$ cat config.mk
export PLATFORM = asap7
export DESIGN_NAME = alu_writeback
export DESIGN_NICKNAME = d
export VERILOG_FILES = /design/src/rtl/alu_writeback.sv
export SDC_FILE = /design/constraint.sdc
export NUM_CORES = 1
export LEC_CHECK = 0
export ABC_AREA = 1
export BUFFER_PORTS_ARGS = -buffer_cell BUFx4_ASAP7_75t_R
export CORE_MARGIN = 2.5
export CORE_UTILIZATION = 49
export CORNER = BC
export DETAILED_ROUTE_END_ITERATION = 8
export GPL_ROUTABILITY_DRIVEN = 0
export PLACE_DENSITY = 0.82
export SYNTH_ARGS = -nofsm -noshare
export SYNTH_HDL_FRONTEND = slang
export SYNTH_SLANG_ARGS = --single-unit
$ cat constraint.sdc
# times in ps, capacitances in fF
create_clock -name clk -period 210 [get_ports clk]
set_input_delay 10.5 -clock clk [delete_from_list [all_inputs] [get_ports clk]]
set_output_delay 10.5 -clock clk [all_outputs]
set_load 0.5 [all_outputs]
$ cat src/rtl/alu_writeback.sv
// alu_writeback: execute/writeback stage after the 16-bit ALU.
// Holds the architectural flag register, queues register-file writes in a
// small in-order buffer and exports a pending-destination mask for hazards.
// Build option: define ALU_WB_SKID_EN for a 2-entry buffer with a fully
// registered in_ready; otherwise a 1-entry buffer whose in_ready passes
// wb_ready through combinationally.
module alu_writeback (
  input  logic        clk,
  input  logic        rst_n,
  input  logic        in_valid,
  output logic        in_ready,
  input  logic [5:0]  in_cmd,
  input  logic [15:0] in_result,
  input  logic [15:0] in_rflag,
  input  logic        in_wen,
  input  logic [3:0]  in_dst,
  input  logic        flag_ld,
  input  logic [15:0] flag_ld_data,
  output logic [15:0] flag,
  output logic        wb_valid,
  input  logic        wb_ready,
  output logic [3:0]  wb_dst,
  output logic [15:0] wb_data,
  output logic [15:0] pending,
  output logic [15:0] retire_cnt
);

`ifdef ALU_WB_SKID_EN
  localparam int DEPTH = 2;
`else
  localparam int DEPTH = 1;
`endif

  // Only S, Z, C, O and P exist; every other flag bit reads as zero.
  localparam logic [15:0] FLAG_MASK  = 16'hF400;
  localparam logic [15:0] ARITH_MASK = 16'hF400;  // add/adc/sub/sbb
  localparam logic [15:0] LOGIC_MASK = 16'hC400;  // S, Z, P only
  localparam logic        LAST_PTR   = 1'(DEPTH - 1);

  // Storage is always two slots; with DEPTH=1 the pointers never leave slot 0
  // so slot 1 stays empty and invalid.
  logic [1:0]       count_q, count_d;
  logic             rd_ptr_q, rd_ptr_d, wr_ptr_q, wr_ptr_d;
  logic [1:0]       vld_q, vld_d;
  logic [1:0][3:0]  dst_q;
  logic [1:0][15:0] data_q;
  logic [15:0]      flag_q, flag_d, upd_mask;
  logic [15:0]      cnt_q;
  logic             accept, push, pop;

  function automatic logic nxt_ptr(input logic p);
    return (p == LAST_PTR) ? 1'b0 : p + 1'b1;
  endfunction

`ifdef ALU_WB_SKID_EN
  assign in_ready = (count_q < 2'd2);
`else
  assign in_ready = (count_q == 2'd0) || wb_ready;
`endif

  assign accept = in_valid && in_ready;
  assign push   = accept && in_wen;
  assign pop    = wb_valid && wb_ready;

  // Flag next state: cmd class selects which bits follow the ALU; flag_ld wins.
  always_comb begin
    upd_mask = LOGIC_MASK;
    if (in_cmd <= 6'd15)                          upd_mask = 16'h0000;
    else if (in_cmd >= 6'd26 && in_cmd <= 6'd29)  upd_mask = ARITH_MASK;
    flag_d = flag_q;
    if (accept) flag_d = (flag_q & ~upd_mask) | (in_rflag & upd_mask);
    if (flag_ld) flag_d = flag_ld_data & FLAG_MASK;
  end

  // Buffer pointer/count/valid next state; push after pop so a same-slot
  // push+pop (DEPTH=1 replace) leaves the slot valid.
  always_comb begin
    count_d  = count_q;
    if (push && !pop)      count_d = count_q + 2'd1;
    else if (pop && !push) count_d = count_q - 2'd1;
    rd_ptr_d = pop  ? nxt_ptr(rd_ptr_q) : rd_ptr_q;
    wr_ptr_d = push ? nxt_ptr(wr_ptr_q) : wr_ptr_q;
    vld_d    = vld_q;
    if (pop)  vld_d[rd_ptr_q] = 1'b0;
    if (push) vld_d[wr_ptr_q] = 1'b1;
  end

  // State registers; reset drops every buffered write.
  always_ff @(posedge clk or negedge rst_n) begin
    if (!rst_n) begin
      flag_q   <= '0;
      cnt_q    <= '0;
      count_q  <= '0;
      rd_ptr_q <= 1'b0;
      wr_ptr_q <= 1'b0;
      vld_q    <= '0;
      dst_q    <= '0;
      data_q   <= '0;
    end else begin
      flag_q   <= flag_d;
      count_q  <= count_d;
      rd_ptr_q <= rd_ptr_d;
      wr_ptr_q <= wr_ptr_d;
      vld_q    <= vld_d;
      if (accept) cnt_q <= cnt_q + 16'd1;
      if (push) begin
        dst_q[wr_ptr_q]  <= in_dst;
        data_q[wr_ptr_q] <= in_result;
      end
    end
  end

  // Hazard mask from registered slot state only.
  always_comb begin
    pending = '0;
    for (int i = 0; i < 2; i++)
      if (vld_q[i]) pending = pending | (16'h0001 << dst_q[i]);
  end

  assign wb_valid   = (count_q != 2'd0);
  assign wb_dst     = wb_valid ? dst_q[rd_ptr_q]  : 4'd0;
  assign wb_data    = wb_valid ? data_q[rd_ptr_q] : 16'd0;
  assign flag       = flag_q;
  assign retire_cnt = cnt_q;

endmodule
; Word-level counts from Yosys, hierarchy flattened
; Index checks and enable logic that the tools add are counted.
[totals]
regBits = 78
elab_cells = 75
[classes]
addsub = 5
magnitude_cmp = 7
shifts = 2
mux = 28
bitwise = 8
reduce_logical = 15
[ops]
columns = op, count
row1 = $mux 16, 9
row2 = $and 16x16->16, 2
row3 = $bwmux 32, 1
row4 = $or 16x16->16, 2
row5 = $shl 1x4->16 const A, 2
row6 = $add 16x1->16 const B, 1
row7 = $demux 16 s1, 1
row8 = $mux 4, 4
row9 = $not 16->16, 1
row10 = $mux 14, 1
row11 = $bwmux 8, 1
row12 = $logic_and 1x1->1, 8
row13 = $mux 2, 4
row14 = $ge 6x5->1 const B, 1
row15 = $le 6x4->1 const B, 1
row16 = $le 6x5->1 const B, 1
row17 = $reduce_bool 2->1, 3
row18 = $demux 4 s1, 1
row19 = $lt 1x2->1 const B, 2
row20 = $mux 1, 4
row21 = $add 1x1->1 const B, 2
row22 = $add 2x1->2 const B, 1
row23 = $and 2x2->2, 1
row24 = $demux 1 s1, 2
row25 = other kinds (7), 9

; Depth between registers and ports, before layout
; Gate-level depths: netlist of run 1.
[depth]
depth_word = 9
depth_mapped = 7

; Least setup slack after synthesis of run 1
; OpenSTA, ideal clock, no wires.
[synth_path]
path_kind = flip-flop to flip-flop
start = register count_q[0]
end = register count_q[0]
arrival_ps = 165.4
slack_ps = 29.9
path_stages_with_launch = 7
n_path_buf = 1
period_less_slack_ps = 180.1
cell_sequence = DFFASRHQNx1 > NAND2x2 > AO21x1 > BUFx6f > NOR2x2 > XOR2x1 > XOR2x2
[synth_lines]
columns = element, line
row1 = "start, declared", 42  ; logic [1:0] count_q, count_d;
row2 = "start signal, assigned", 101  ; count_q <= count_d;
row3 = $reduce_bool 2->1 *, 120  ; assign wb_valid = (count_q != 2'd0);
row4 = net wb_valid, 20  ; output logic wb_valid,
row5 = $logic_and 1x1->1 *, 63  ; assign pop = wb_valid && wb_ready;
row6 = $logic_not 1->1, 79  ; if (push && !pop) count_d = count_q + 2'd1;
row7 = $logic_and 1x1->1, 79
row8 = $mux 2 / $reduce_bool 2->1 (equally long branches), -
; The timed path passes the listed nets; every way through them passes the cells marked *. The select of a mux whose other input is x is not followed.
; A chain may end at the register's enable or synchronous reset.

; Final worst setup path of run 1
[layout_path]
start = register count_q[1]
end = output wb_data[11]
[layout_via]
elab_chain_len = 2
[layout_rtl]
columns = element, line
row1 = $reduce_bool 2->1, 120
row2 = $mux 16, 122  ; assign wb_data = wb_valid ? data_q[rd_ptr_q] : 16'd0;
row3 = "end, declared", 23  ; output logic [15:0] wb_data,
; Every way passes these cells.

==> run summary, run 1 <==
Area growth syn-to-layout: 47.4%
Pint: 900 uW
Slew Viols, Final: 0
CP endpoint kind: output pin
Core Region: 72.8 um^2
max cap viols: 0
row count: 31
CP arrival: 189 ps
Via density: 5.67
# fillers: 392
pwr dens: 25500 nW/um^2
vias in the first global route: 2962
post-DR wirelength/cell: 1.84 um
total leakage power: 29.7 nW
#FFs+latches synth: 44
switching part of the total: 0.364
antenna viol nets, final: 0
starting density of the core: 0.517
minimum clock period: 200 ps
final cycle utilization of the critical path: 0.951
dpl cells: 473
CTS tree: built
largest net degree at the start of global routing: 45
Setup TNS Final: 0 ps
CTS clk-pin slew, worst paths: 32 ps
ys async rst share: 1.00
total number of H-tree levels: 2
CP required: 200 ps
RR Endpoint: data_q[12]
Die H: 13.8 um
Port Buffers: 99
most frequent cell after synthesis: NOR2x1
clock root cell: BUFx2
Setup Skew: 3.49 ps
first-pass GRT wire length: 1.54 mm
net switching power: 514 uW
drt total wl: 986 um
clock power share: 0.127
Final WS setup: 10.3 ps
Mean Syn Cell Area: 0.136 um^2
via count: 3033
# diodes: 0
Setup CP Type: flop to output pin
outcome: completed
final setup fails: 0
synth warn: 1
Clk Latency, worst-skew pair: 40 ps
Die X: 13.8 um
Cells after Synth: 276
hold crit path type: primary input to flop
critical path peak fanout: 16
DP Worst Slack: 15.9 ps
Netlist cell types: 25
I/O Pins: 134
worst relative slew slack: 0.547
gr usage total: 0.0619
worst-margin pin slew: 145 ps
Critical Path Start Type: flop
Peak Freq: 5010 MHz
largest area contributor in the netlist: DFFASRHQNx1
Nets: 536
FF-to-FF path depth: 6
die area: 189 um^2
worst-case clock buffer depth: 2
Sink Count: 44
Worst Hold Depth: 4
Reg power frac: 0.348
# DRC: 0
R2R Setup Slk: 13 ps
Max rail drop VDD: 5.84 mV
hold path endpoint: flag[13]
Comb pwr share: 0.526
share of cells above drive strength 1: 0.427
top_reg_cell synth: DFFASRHQNx1
RSZ-0062 raised after global routing: no
Num CTS Buffers: 5
Detailed Route Iter0 Violations: 89
Hold Vio Cnt, Final: 0
Cell Area, Synth: 37.6 um^2
HP Start: flag_ld
dpl hpwl: 792 um
TritonRoute pass-1 iters: 3
total gr overflow: 0
synth cell count leaders: 59 x NOR2x1, 44 x DFFASRHQNx1, 36 x INVx1
Finished Layout Cells: 535
FF-to-FF Start: count_q[1]
fraction of synthesized cell area taken by the top area cell type: 0.443
Seq/Total Area, Yosys: 0.443
synth top area cells: DFFASRHQNx1 44%, NOR2x1 14%, AO21x1 6.3%
## flip-flops by register name, indices dropped and copies added, names as in the netlist
| name | count |
|---|---|
| data_q | 16 |
| dst_q | 4 |
| vld_q | 1 |
| retire_cnt | 16 |
| flag | 5 |
| count_q | 2 |
## per-layer routing
| metal | wire length [um] | track usage | share of wire | vias to the layer above |
|---|---|---|---|---|
| M7 | 0 | 0 | 0 | - |
| M5 | 64 | 0.0261 | 0.065 | 0 |
| M2 | 311 | 0.109 | 0.32 | 1539 |
| M6 | 0 | 0 | 0 | 0 |
| M4 | 127 | 0.0376 | 0.13 | 70 |
| M3 | 483 | 0.129 | 0.49 | 214 |
| M1 | - | - | - | 1210 |
## stage by stage
stage / utilization / hold WS (ps) / total power [mW] / instance area [um^2]
4_1_cts: 0.756 / 3.70 / 1.40 / 55.0
2_1_floorplan: - / -6.40 / 0.928 / 40.0
6_report: 0.763 / 5.03 / 1.41 / 55.5
5_1_grt: 0.763 / 3.74 / 1.47 / 55.5
3_5_place_dp: 0.696 / 26.4 / 1.21 / 50.7
3_3_place_gp: 0.696 / 27.5 / 1.19 / 50.7
## placed cells by master, fill, tap and decap left out
| cell type | count |
|---|---|
| XOR2x2 | 13 |
| BUFx12 | 1 |
| BUFx4 | 99 |
| NAND2x1 | 13 |
| OAI21x1 | 5 |
| NOR2x2 | 2 |
| AND5x1 | 16 |
| BUFx6f | 4 |
| INVx1 | 36 |
| AND4x1 | 4 |
| NOR2x1 | 59 |
| DFFASRHQNx1 | 44 |
| TIEHIx1 | 44 |
| AOI22x1 | 2 |
| XNOR2x2 | 1 |
| NAND3x1 | 3 |
| AOI21x1 | 2 |
| NAND2x2 | 1 |
| OA21x2 | 6 |
| OR3x1 | 1 |
| XOR2x1 | 1 |
| TIELOx1 | 11 |
| AND2x2 | 12 |
| INVx4 | 1 |
| AND3x1 | 3 |
| BUFx2 | 54 |
| BUFx3 | 7 |
| INVx3 | 1 |
| AO21x1 | 27 |
## worst max-delay path, cell delays in order, from the launching register on
cell,delay (ps)
DFFASRHQNx1,53
NAND2x2,14
BUFx3,19
INVx1,9
BUFx6f,18
NOR2x1,11
BUFx4,19
## power by group through the flow
| stage | Combinational [mW] | Sequential (mW) | Clock (mW) |
|---|---|---|---|
| after global routing | 0.784 | 0.499 | 0.191 |
| final | 0.743 | 0.492 | 0.179 |
| after detailed placement | 0.694 | 0.512 | 0 |
| after global placement | 0.686 | 0.508 | 0 |
| after floorplan | 0.442 | 0.486 | 0 |
| after CTS | 0.716 | 0.503 | 0.181 |
## area by class of cell
class                           instances  area [um^2]  share of cell area
Multi-Input combinational cell        171         17.4               0.313
Sequential cell                        44         16.7               0.301
Timing Repair Buffer                  159         14.9               0.268
Tie cell                               55         2.41              0.0434
Tap cell                               62         1.81              0.0326
Inverter                               36         1.57              0.0284
Clock buffer                            6        0.598              0.0108
Clock inverter                          2        0.160             0.00289
## worst max path at each step
stage	slack, ps	cells after the start	from	to
3_3_place_gp	18	5	count_q[0]	count_q[0]
6_report	10	6	count_q[1]	wb_data[11]
5_1_grt	2	6	count_q[1]	wb_data[3]
3_5_place_dp	16	5	count_q[0]	count_q[0]
4_1_cts	0.2	6	count_q[0]	wb_data[12]
2_1_floorplan	30	6	count_q[0]	count_q[0]
## cell families (layout without fill, tap and decap cells)
| kind of cell | Yosys count | after routing | synth area share |
|---|---|---|---|
| buffers and inverters | 59 | 203 | 0.0926 |
| flip-flops | 44 | 44 | 0.443 |
| AND/OR/NAND/NOR | 114 | 114 | 0.289 |
| AO/OA/AOI/OAI | 42 | 42 | 0.108 |
| other | 2 | 55 | 0.00232 |
| XOR/XNOR | 15 | 15 | 0.0643 |
## what timing repair did
item / 4_1_cts / 5_1_grt
hold buffers: 49 / 0
setup endpoints to repair: 0 / 27
endpoints found under the hold margin: 67 / 0
setup buffers: 0 / 5
resized for setup: 0 / 3
Power figures use the tool's default switching activity.
==> run 2, diff against run 1 <==
--- a/config.mk
+++ b/config.mk
@@ -5,10 +5,9 @@
 export SDC_FILE = /design/constraint.sdc
 export NUM_CORES = 1
 export LEC_CHECK = 0
-export ABC_AREA = 1
 export BUFFER_PORTS_ARGS = -buffer_cell BUFx4_ASAP7_75t_R
 export CORE_MARGIN = 2.5
-export CORE_UTILIZATION = 49
+export CORE_UTILIZATION = 48
 export CORNER = BC
 export DETAILED_ROUTE_END_ITERATION = 8
 export GPL_ROUTABILITY_DRIVEN = 0
==> run 2 against run 1 <==
Against the previous run: hold slack lost 1.0 ps; clock power rose by 22%; power fell by 3.2%; register-to-register slack got worse by 2 ps; via count down 7.3%; largest power group unchanged; utilization shrank 1.8 points; combinational power decreased by 12%; routed wire length decreased by 5.0%; clock skew fell by 0.38 ps; sequential power up 1%; critical path type unchanged; worst setup slack improved by 0.27 ps; area after synthesis shrank 5.8%.
==> run summary, run 2 <==
Core Region: 71.4 um^2 (-1.9%)
largest family of logic cells by synthesized area: simple AND/OR/NAND/NOR gates
Pint: 916 uW (+1.8%)
XOR/XNOR share of the synthesized area: 0.0875 (+0.0233)
largest net degree at the start of global routing: 45 (unchanged)
TritonRoute pass-1 iters: 3 (unchanged)
Setup TNS Final: 0 ps (unchanged)
CP max-delay cell: DFFASRHQNx1
row count: 31 (unchanged)
# DRC: 0 (unchanged)
FF-to-FF Start: retire_cnt[1]
gr busiest metal: M3
antenna viol nets, final: 0 (unchanged)
post-DR wirelength/cell: 1.86 um (+0.68%)
outcome: completed
max cap viols: 0 (unchanged)
CP arrival: 189 ps (about the same)
post-synthesis compound-gate area fraction: 0.101 (-0.00774)
Mean Syn Cell Area: 0.141 um^2 (+3.6%)
synth cell count leaders: 44 x DFFASRHQNx1, 41 x NOR2x1, 34 x INVx1
Adder-Cell Fraction of Synth Area: 0 (unchanged)
dpl hpwl: 756 um (-4.5%)
most frequent cell after synthesis: DFFASRHQNx1
first-pass GRT wire length: 1.43 mm (-7.0%)
# diodes: 0 (unchanged)
Worst Hold Depth: 3 (-1)
Max rail drop VDD: 7.37 mV (+26%)
Die H: 13.6 um (-1.2%)
HP Start: flag_ld
pwr dens: 25700 nW/um^2 (+1.0%)
clock power share: 0.160 (+0.033)
synth warn: 1 (unchanged)
CP Cell Sequence: INVx1 > AND2x2 > AND3x1 > BUFx4
drt total wl: 937 um (-5.0%)
M4 Use GR: 0.0457 (+0.00817)
Port Buffers: 99 (unchanged)
Hold Vio Cnt, Final: 0 (unchanged)
total power: 1.37 mW (-3.2%)
final setup fails: 0 (unchanged)
CP endpoint kind: output pin
synth top area cells: DFFASRHQNx1 47%, NOR2x1 10%, XNOR2x2 6.3%
clock root cell: BUFx2
largest area contributor in the netlist: DFFASRHQNx1
RSZ-0062 raised after global routing: no
hold crit path type: primary input to flop
minimum clock period: 199 ps (-0.274 ps)
final cycle utilization of the critical path: 0.950 (-0.00131)
FF-to-FF path depth: 4 (-2)
M3 GRT Util: 0.118 (-0.0116)
RR Endpoint: retire_cnt[15]
CP required: 200 ps (about the same)
Seq/Total Area, Yosys: 0.470 (+0.0271)
Cell Area, Synth: 35.5 um^2 (-5.8%)
Area growth syn-to-layout: 49.9%
total gr overflow: 0 (unchanged)
Netlist cell types: 27 (+8.0%)
Comb pwr share: 0.476 (-0.050)
Reg power frac: 0.364 (+0.016)
Critical Path Start Type: flop
starting density of the core: 0.497 (-0.0206)
GR Layer Usage M2: 0.108 (-0.00151)
vias in the first global route: 2791 (-5.8%)
R2R Setup Slk: 11 ps (-2 ps)
worst-case clock buffer depth: 2 (unchanged)
CTS tree: built
Setup CP Type: flop to output pin
Setup Skew: 3.11 ps (-0.380 ps)
critical path peak fanout: 12 (-4)
crit path from: dst_q[1]
Die X: 13.6 um (-1.2%)
Cells after Synth: 251 (-9.1%)
Sink Count: 44 (unchanged)
fraction of synthesized cell area taken by the top area cell type: 0.470 (+0.0271)
Nets: 506 (-5.6%)
I/O Pins: 134 (unchanged)
Simple-Gate Fraction of Synth Area: 0.256 (-0.0332)
total leakage power: 28.1 nW (-5.4%)
#FFs+latches synth: 44 (unchanged)
Detailed Route Iter0 Violations: 74 (-17%)
net switching power: 453 uW (-12%)
total number of H-tree levels: 2 (unchanged)
# fillers: 361 (-7.9%)
Clk Latency, worst-skew pair: 39 ps (about the same)
die area: 185 um^2 (-2.4%)
commonest cells after routing, fill and taps aside: 99 x BUFx4, 51 x BUFx2, 44 x DFFASRHQNx1, 44 x TIEHIx1, 41 x NOR2x1
via count: 2812 (-7.3%)
switching part of the total: 0.331 (-0.0329)
worst-margin pin slew: 150 ps (+4.86 ps)
Peak Freq: 5010 MHz (+0.14%)
Slew Viols, Final: 0 (unchanged)
hold path endpoint: flag[13]
Via density: 5.57 (-1.8%)
share of cells above drive strength 1: 0.442 (+0.0154)
Num CTS Buffers: 5 (unchanged)
worst relative slew slack: 0.532 (-0.0152)
max incr delay on CP: 71 ps (+17 ps)
most common cell after layout, fill and taps aside: BUFx4
# Post-CTS Setup Buffers: 0 (unchanged)
top_reg_cell synth: DFFASRHQNx1
CTS clk-pin slew, worst paths: 29 ps (-3 ps)
ys async rst share: 1.00 (unchanged)
gr usage total: 0.0611 (-0.000815)
run 2: repair_timing:
item	in CTS	in global routing
hold endpoints to repair	71	0
gates resized for setup	0	0
hold buffers	46	0
run 2: metal layers:
metal	wire length [um]	share of wire
M2	282	0.30
M3	423	0.45
M4	146	0.16
M5	84	0.090
M6	0	0
M7	0	0
run 2: metrics by stage:
| step | worst slack, ps | hold WS (ps) | instances | area (um^2) | utilization |
|---|---|---|---|---|---|
| 6_report | 10.6 | 4.03 | 505 | 53.2 | 0.744 |
| 5_1_grt | 2.07 | 2.37 | 505 | 53.2 | 0.744 |
| 4_1_cts | 9.96 | 3.26 | 505 | 53.2 | 0.744 |
| 3_5_place_dp | 16.1 | 27.9 | 451 | 48.8 | 0.683 |
| 3_3_place_gp | 17.1 | 27.7 | 451 | 48.8 | 0.683 |
| 2_1_floorplan | 15.7 | -6.40 | 304 | 37.8 | - |
run 2: kinds of logic after synthesis:
group | count (synthesis)
AND/OR/NAND/NOR | 99
buffers and inverters | 54
flip-flops | 44
AO/OA/AOI/OAI | 33
XOR/XNOR | 19
other | 2
run 2: power groups by stage:
stage                     Clock [mW]  Combinational (mW)  Sequential (mW)
after floorplan                    0               0.377            0.488
after global placement             0               0.633            0.502
after detailed placement           0               0.640            0.505
after CTS                      0.221               0.661            0.497
after global routing           0.231               0.691            0.504
final                          0.219               0.652            0.498
run 2: worst max-delay path: cells and delay by family (launching register included):
kind	cells	cell delay [ps]
buf+inv	2	38
flops	1	71
simple gates	2	40
run 2: worst max-delay path by stage:
| stage | to | slack [ps] |
|---|---|---|
| after CTS | pending[2] | 10 |
| after global placement | retire_cnt[15] | 17 |
| after floorplan | retire_cnt[15] | 16 |
| after detailed placement | retire_cnt[15] | 16 |
| final | pending[2] | 11 |
| after global routing | pending[14] | 2 |
run 2: area by class of cell:
cell class | count | area (um^2) | area share
inverter | 35 | 1.55 | 0.0291
tie | 55 | 2.41 | 0.0453
timing repair buffer | 150 | 14.0 | 0.262
clock buffer | 8 | 1.01 | 0.0189
tap | 62 | 1.81 | 0.0340
multi-input combinational | 151 | 15.8 | 0.296
sequential | 44 | 16.7 | 0.314
==> run 3, diff against run 2 <==
--- a/config.mk
+++ b/config.mk
@@ -6,12 +6,11 @@
 export NUM_CORES = 1
 export LEC_CHECK = 0
 export BUFFER_PORTS_ARGS = -buffer_cell BUFx4_ASAP7_75t_R
-export CORE_MARGIN = 2.5
 export CORE_UTILIZATION = 48
 export CORNER = BC
 export DETAILED_ROUTE_END_ITERATION = 8
 export GPL_ROUTABILITY_DRIVEN = 0
-export PLACE_DENSITY = 0.82
+export PLACE_DENSITY = 0.81
 export SYNTH_ARGS = -nofsm -noshare
 export SYNTH_HDL_FRONTEND = slang
 export SYNTH_SLANG_ARGS = --single-unit
==> run 3 against run 2 <==
Against the previous run: clock skew up 0.69 ps; clock-buffer cell count down 1; largest power group unchanged; largest cell class unchanged; via count up 1.6%; critical endpoint is now retire_cnt[15]; critical path depth unchanged.
==> run summary, run 3 (same netlist as run 2, synthesis figures left out) <==
outcome: completed
drt total wl: 788 um (-16%)
hold path endpoint: flag[12]
CP required: 237 ps (+37 ps)
Clk Latency, worst-skew pair: 39 ps (about the same)
dpl hpwl: 589 um (-22%)
CTS clk-pin slew, worst paths: 28 ps (about the same)
# DRC: 0 (unchanged)
hold crit path type: primary input to flop
worst-case clock buffer depth: 2 (unchanged)
CP endpoint kind: flop
Via density: 5.67 (+1.8%)
CP arrival: 226 ps (+37 ps)
placed cell area: 48.8 um^2 (unchanged)
Final Core Density: 0.740 (-0.00470)
post-cts resize count: 0 (unchanged)
commonest cells after routing, fill and taps aside: 99 x BUFx4, 52 x BUFx2, 44 x DFFASRHQNx1, 44 x TIEHIx1, 41 x NOR2x1
M4 Use GR: 0.0374 (-0.00836)
Finished Layout Cells: 504 (-0.20%)
gr usage total: 0.0877 (+0.0266)
largest net degree at the start of global routing: 45 (unchanged)
Critical Path Start Type: flop
FF-to-FF path depth: 4 (unchanged)
post-DR wirelength/cell: 1.56 um (-16%)
Max rail drop VDD: 6.32 mV (-14%)
minimum clock period: 199 ps (-0.101 ps)
final setup fails: 0 (unchanged)
R2R Setup Slk: 11 ps (about the same)
via count: 2856 (+1.6%)
clock root cell: BUFx2
Area growth syn-to-layout: 48.9%
Slew Viols, Final: 0 (unchanged)
total power: 1.31 mW (-4.3%)
die area: 112 um^2 (-39%)
I/O Pins: 134 (unchanged)
total leakage power: 27.7 nW (-1.2%)
Peak Freq: 5020 MHz (about the same)
M3 GRT Util: 0.179 (+0.0619)
# diodes: 0 (unchanged)
worst-margin pin slew: 146 ps (-4.17 ps)
dpl cells: 451 (unchanged)
Setup Skew: 3.81 ps (+0.692 ps)
Num CTS Buffers: 5 (unchanged)
total number of H-tree levels: 2 (unchanged)
TritonRoute pass-1 iters: 3 (unchanged)
FF-to-FF Start: retire_cnt[1]
# Post-CTS Setup Buffers: 0 (unchanged)
antenna viol nets, final: 0 (unchanged)
RSZ-0062 raised after global routing: no
HP Start: flag_ld
Die X: 10.6 um (-22%)
critical path peak fanout: 7 (-5)
Setup TNS Final: 0 ps (unchanged)
final cycle utilization of the critical path: 0.949 (about the same)
first-pass GRT wire length: 1.28 mm (-11%)
pwr dens: 24800 nW/um^2 (-3.7%)
Setup CP Type: flop to flop
Nets: 506 (unchanged)
total gr overflow: 0 (unchanged)
CTS tree: built
final instance area: 52.8 um^2 (-0.63%)
most common cell after layout, fill and taps aside: BUFx4
Die H: 10.6 um (-22%)
gr busiest metal: M3
worst relative slew slack: 0.545 (+0.0130)
Core Region: 71.4 um^2 (unchanged)
Worst Hold Depth: 3 (unchanged)
Detailed Route Iter0 Violations: 85 (+15%)
RR Endpoint: retire_cnt[15]
GR Layer Usage M2: 0.172 (+0.0642)
max cap viols: 0 (unchanged)
row count: 31 (unchanged)
share of cells above drive strength 1: 0.441 (-0.00126)
Sink Count: 44 (unchanged)
Port Buffers: 99 (unchanged)
vias in the first global route: 2857 (+2.4%)
starting density of the core: 0.497 (unchanged)
Hold Vio Cnt, Final: 0 (unchanged)
[run 3: critical path, stage by stage (launching register included)]
cell,delay [ps]
DFFASRHQNx1,53
OR4x1,31
OR5x1,51
OR5x1,41
XNOR2x1,10
[run 3: layout make-up]
| class | count | area [um^2] |
|---|---|---|
| Clock buffer | 7 | 0.671 |
| Inverter | 35 | 1.55 |
| Tie cell | 55 | 2.41 |
| Timing Repair Buffer | 150 | 14.0 |
| Tap cell | 62 | 1.81 |
| Multi-Input combinational cell | 151 | 15.8 |
| Sequential cell | 44 | 16.7 |
| Fill cell | 393 | 18.6 |
[run 3: what timing repair did]
item	CTS	global route
endpoints found under the setup margin	0	0
hold endpoints to repair	71	0
hold buffers	46	0
[run 3: how the worst max path moves through the flow]
stage                     slack (ps)        endpoint  depth (start not counted)     startpoint
after global routing               6      pending[2]                          4       dst_q[1]
after global placement            17  retire_cnt[15]                          4  retire_cnt[1]
after detailed placement          15  retire_cnt[15]                          4  retire_cnt[1]
final                             11  retire_cnt[15]                          4  retire_cnt[1]
after CTS                         11      pending[2]                          4       dst_q[1]
after floorplan                   16  retire_cnt[15]                          5  retire_cnt[5]
[run 3: metal layers]
metal | up-vias | wire, um
M7 | - | 0
M6 | 0 | 0
M5 | 0 | 59
M4 | 58 | 81
M3 | 169 | 386
M2 | 1505 | 261
M1 | 1124 | -
[run 3: stage by stage]
stage / hold slack, ps / worst slack [ps]
after floorplan: -6.40 / 15.7
after global routing: 3.13 / 5.84
final: 4.64 / 10.7
after global placement: 26.7 / 16.9
after CTS: 3.45 / 10.7
after detailed placement: 28.0 / 15.2
[run 3: power breakdown]
| part | internal (mW) | leakage, nW | switching (mW) |
|---|---|---|---|
| Combinational | 0.396 | 22.1 | 0.249 |
| Sequential | 0.402 | 5.11 | 0.0957 |
| Clock | 0.0706 | 0.489 | 0.0963 |
| Total | 0.868 | 27.7 | 0.441 |
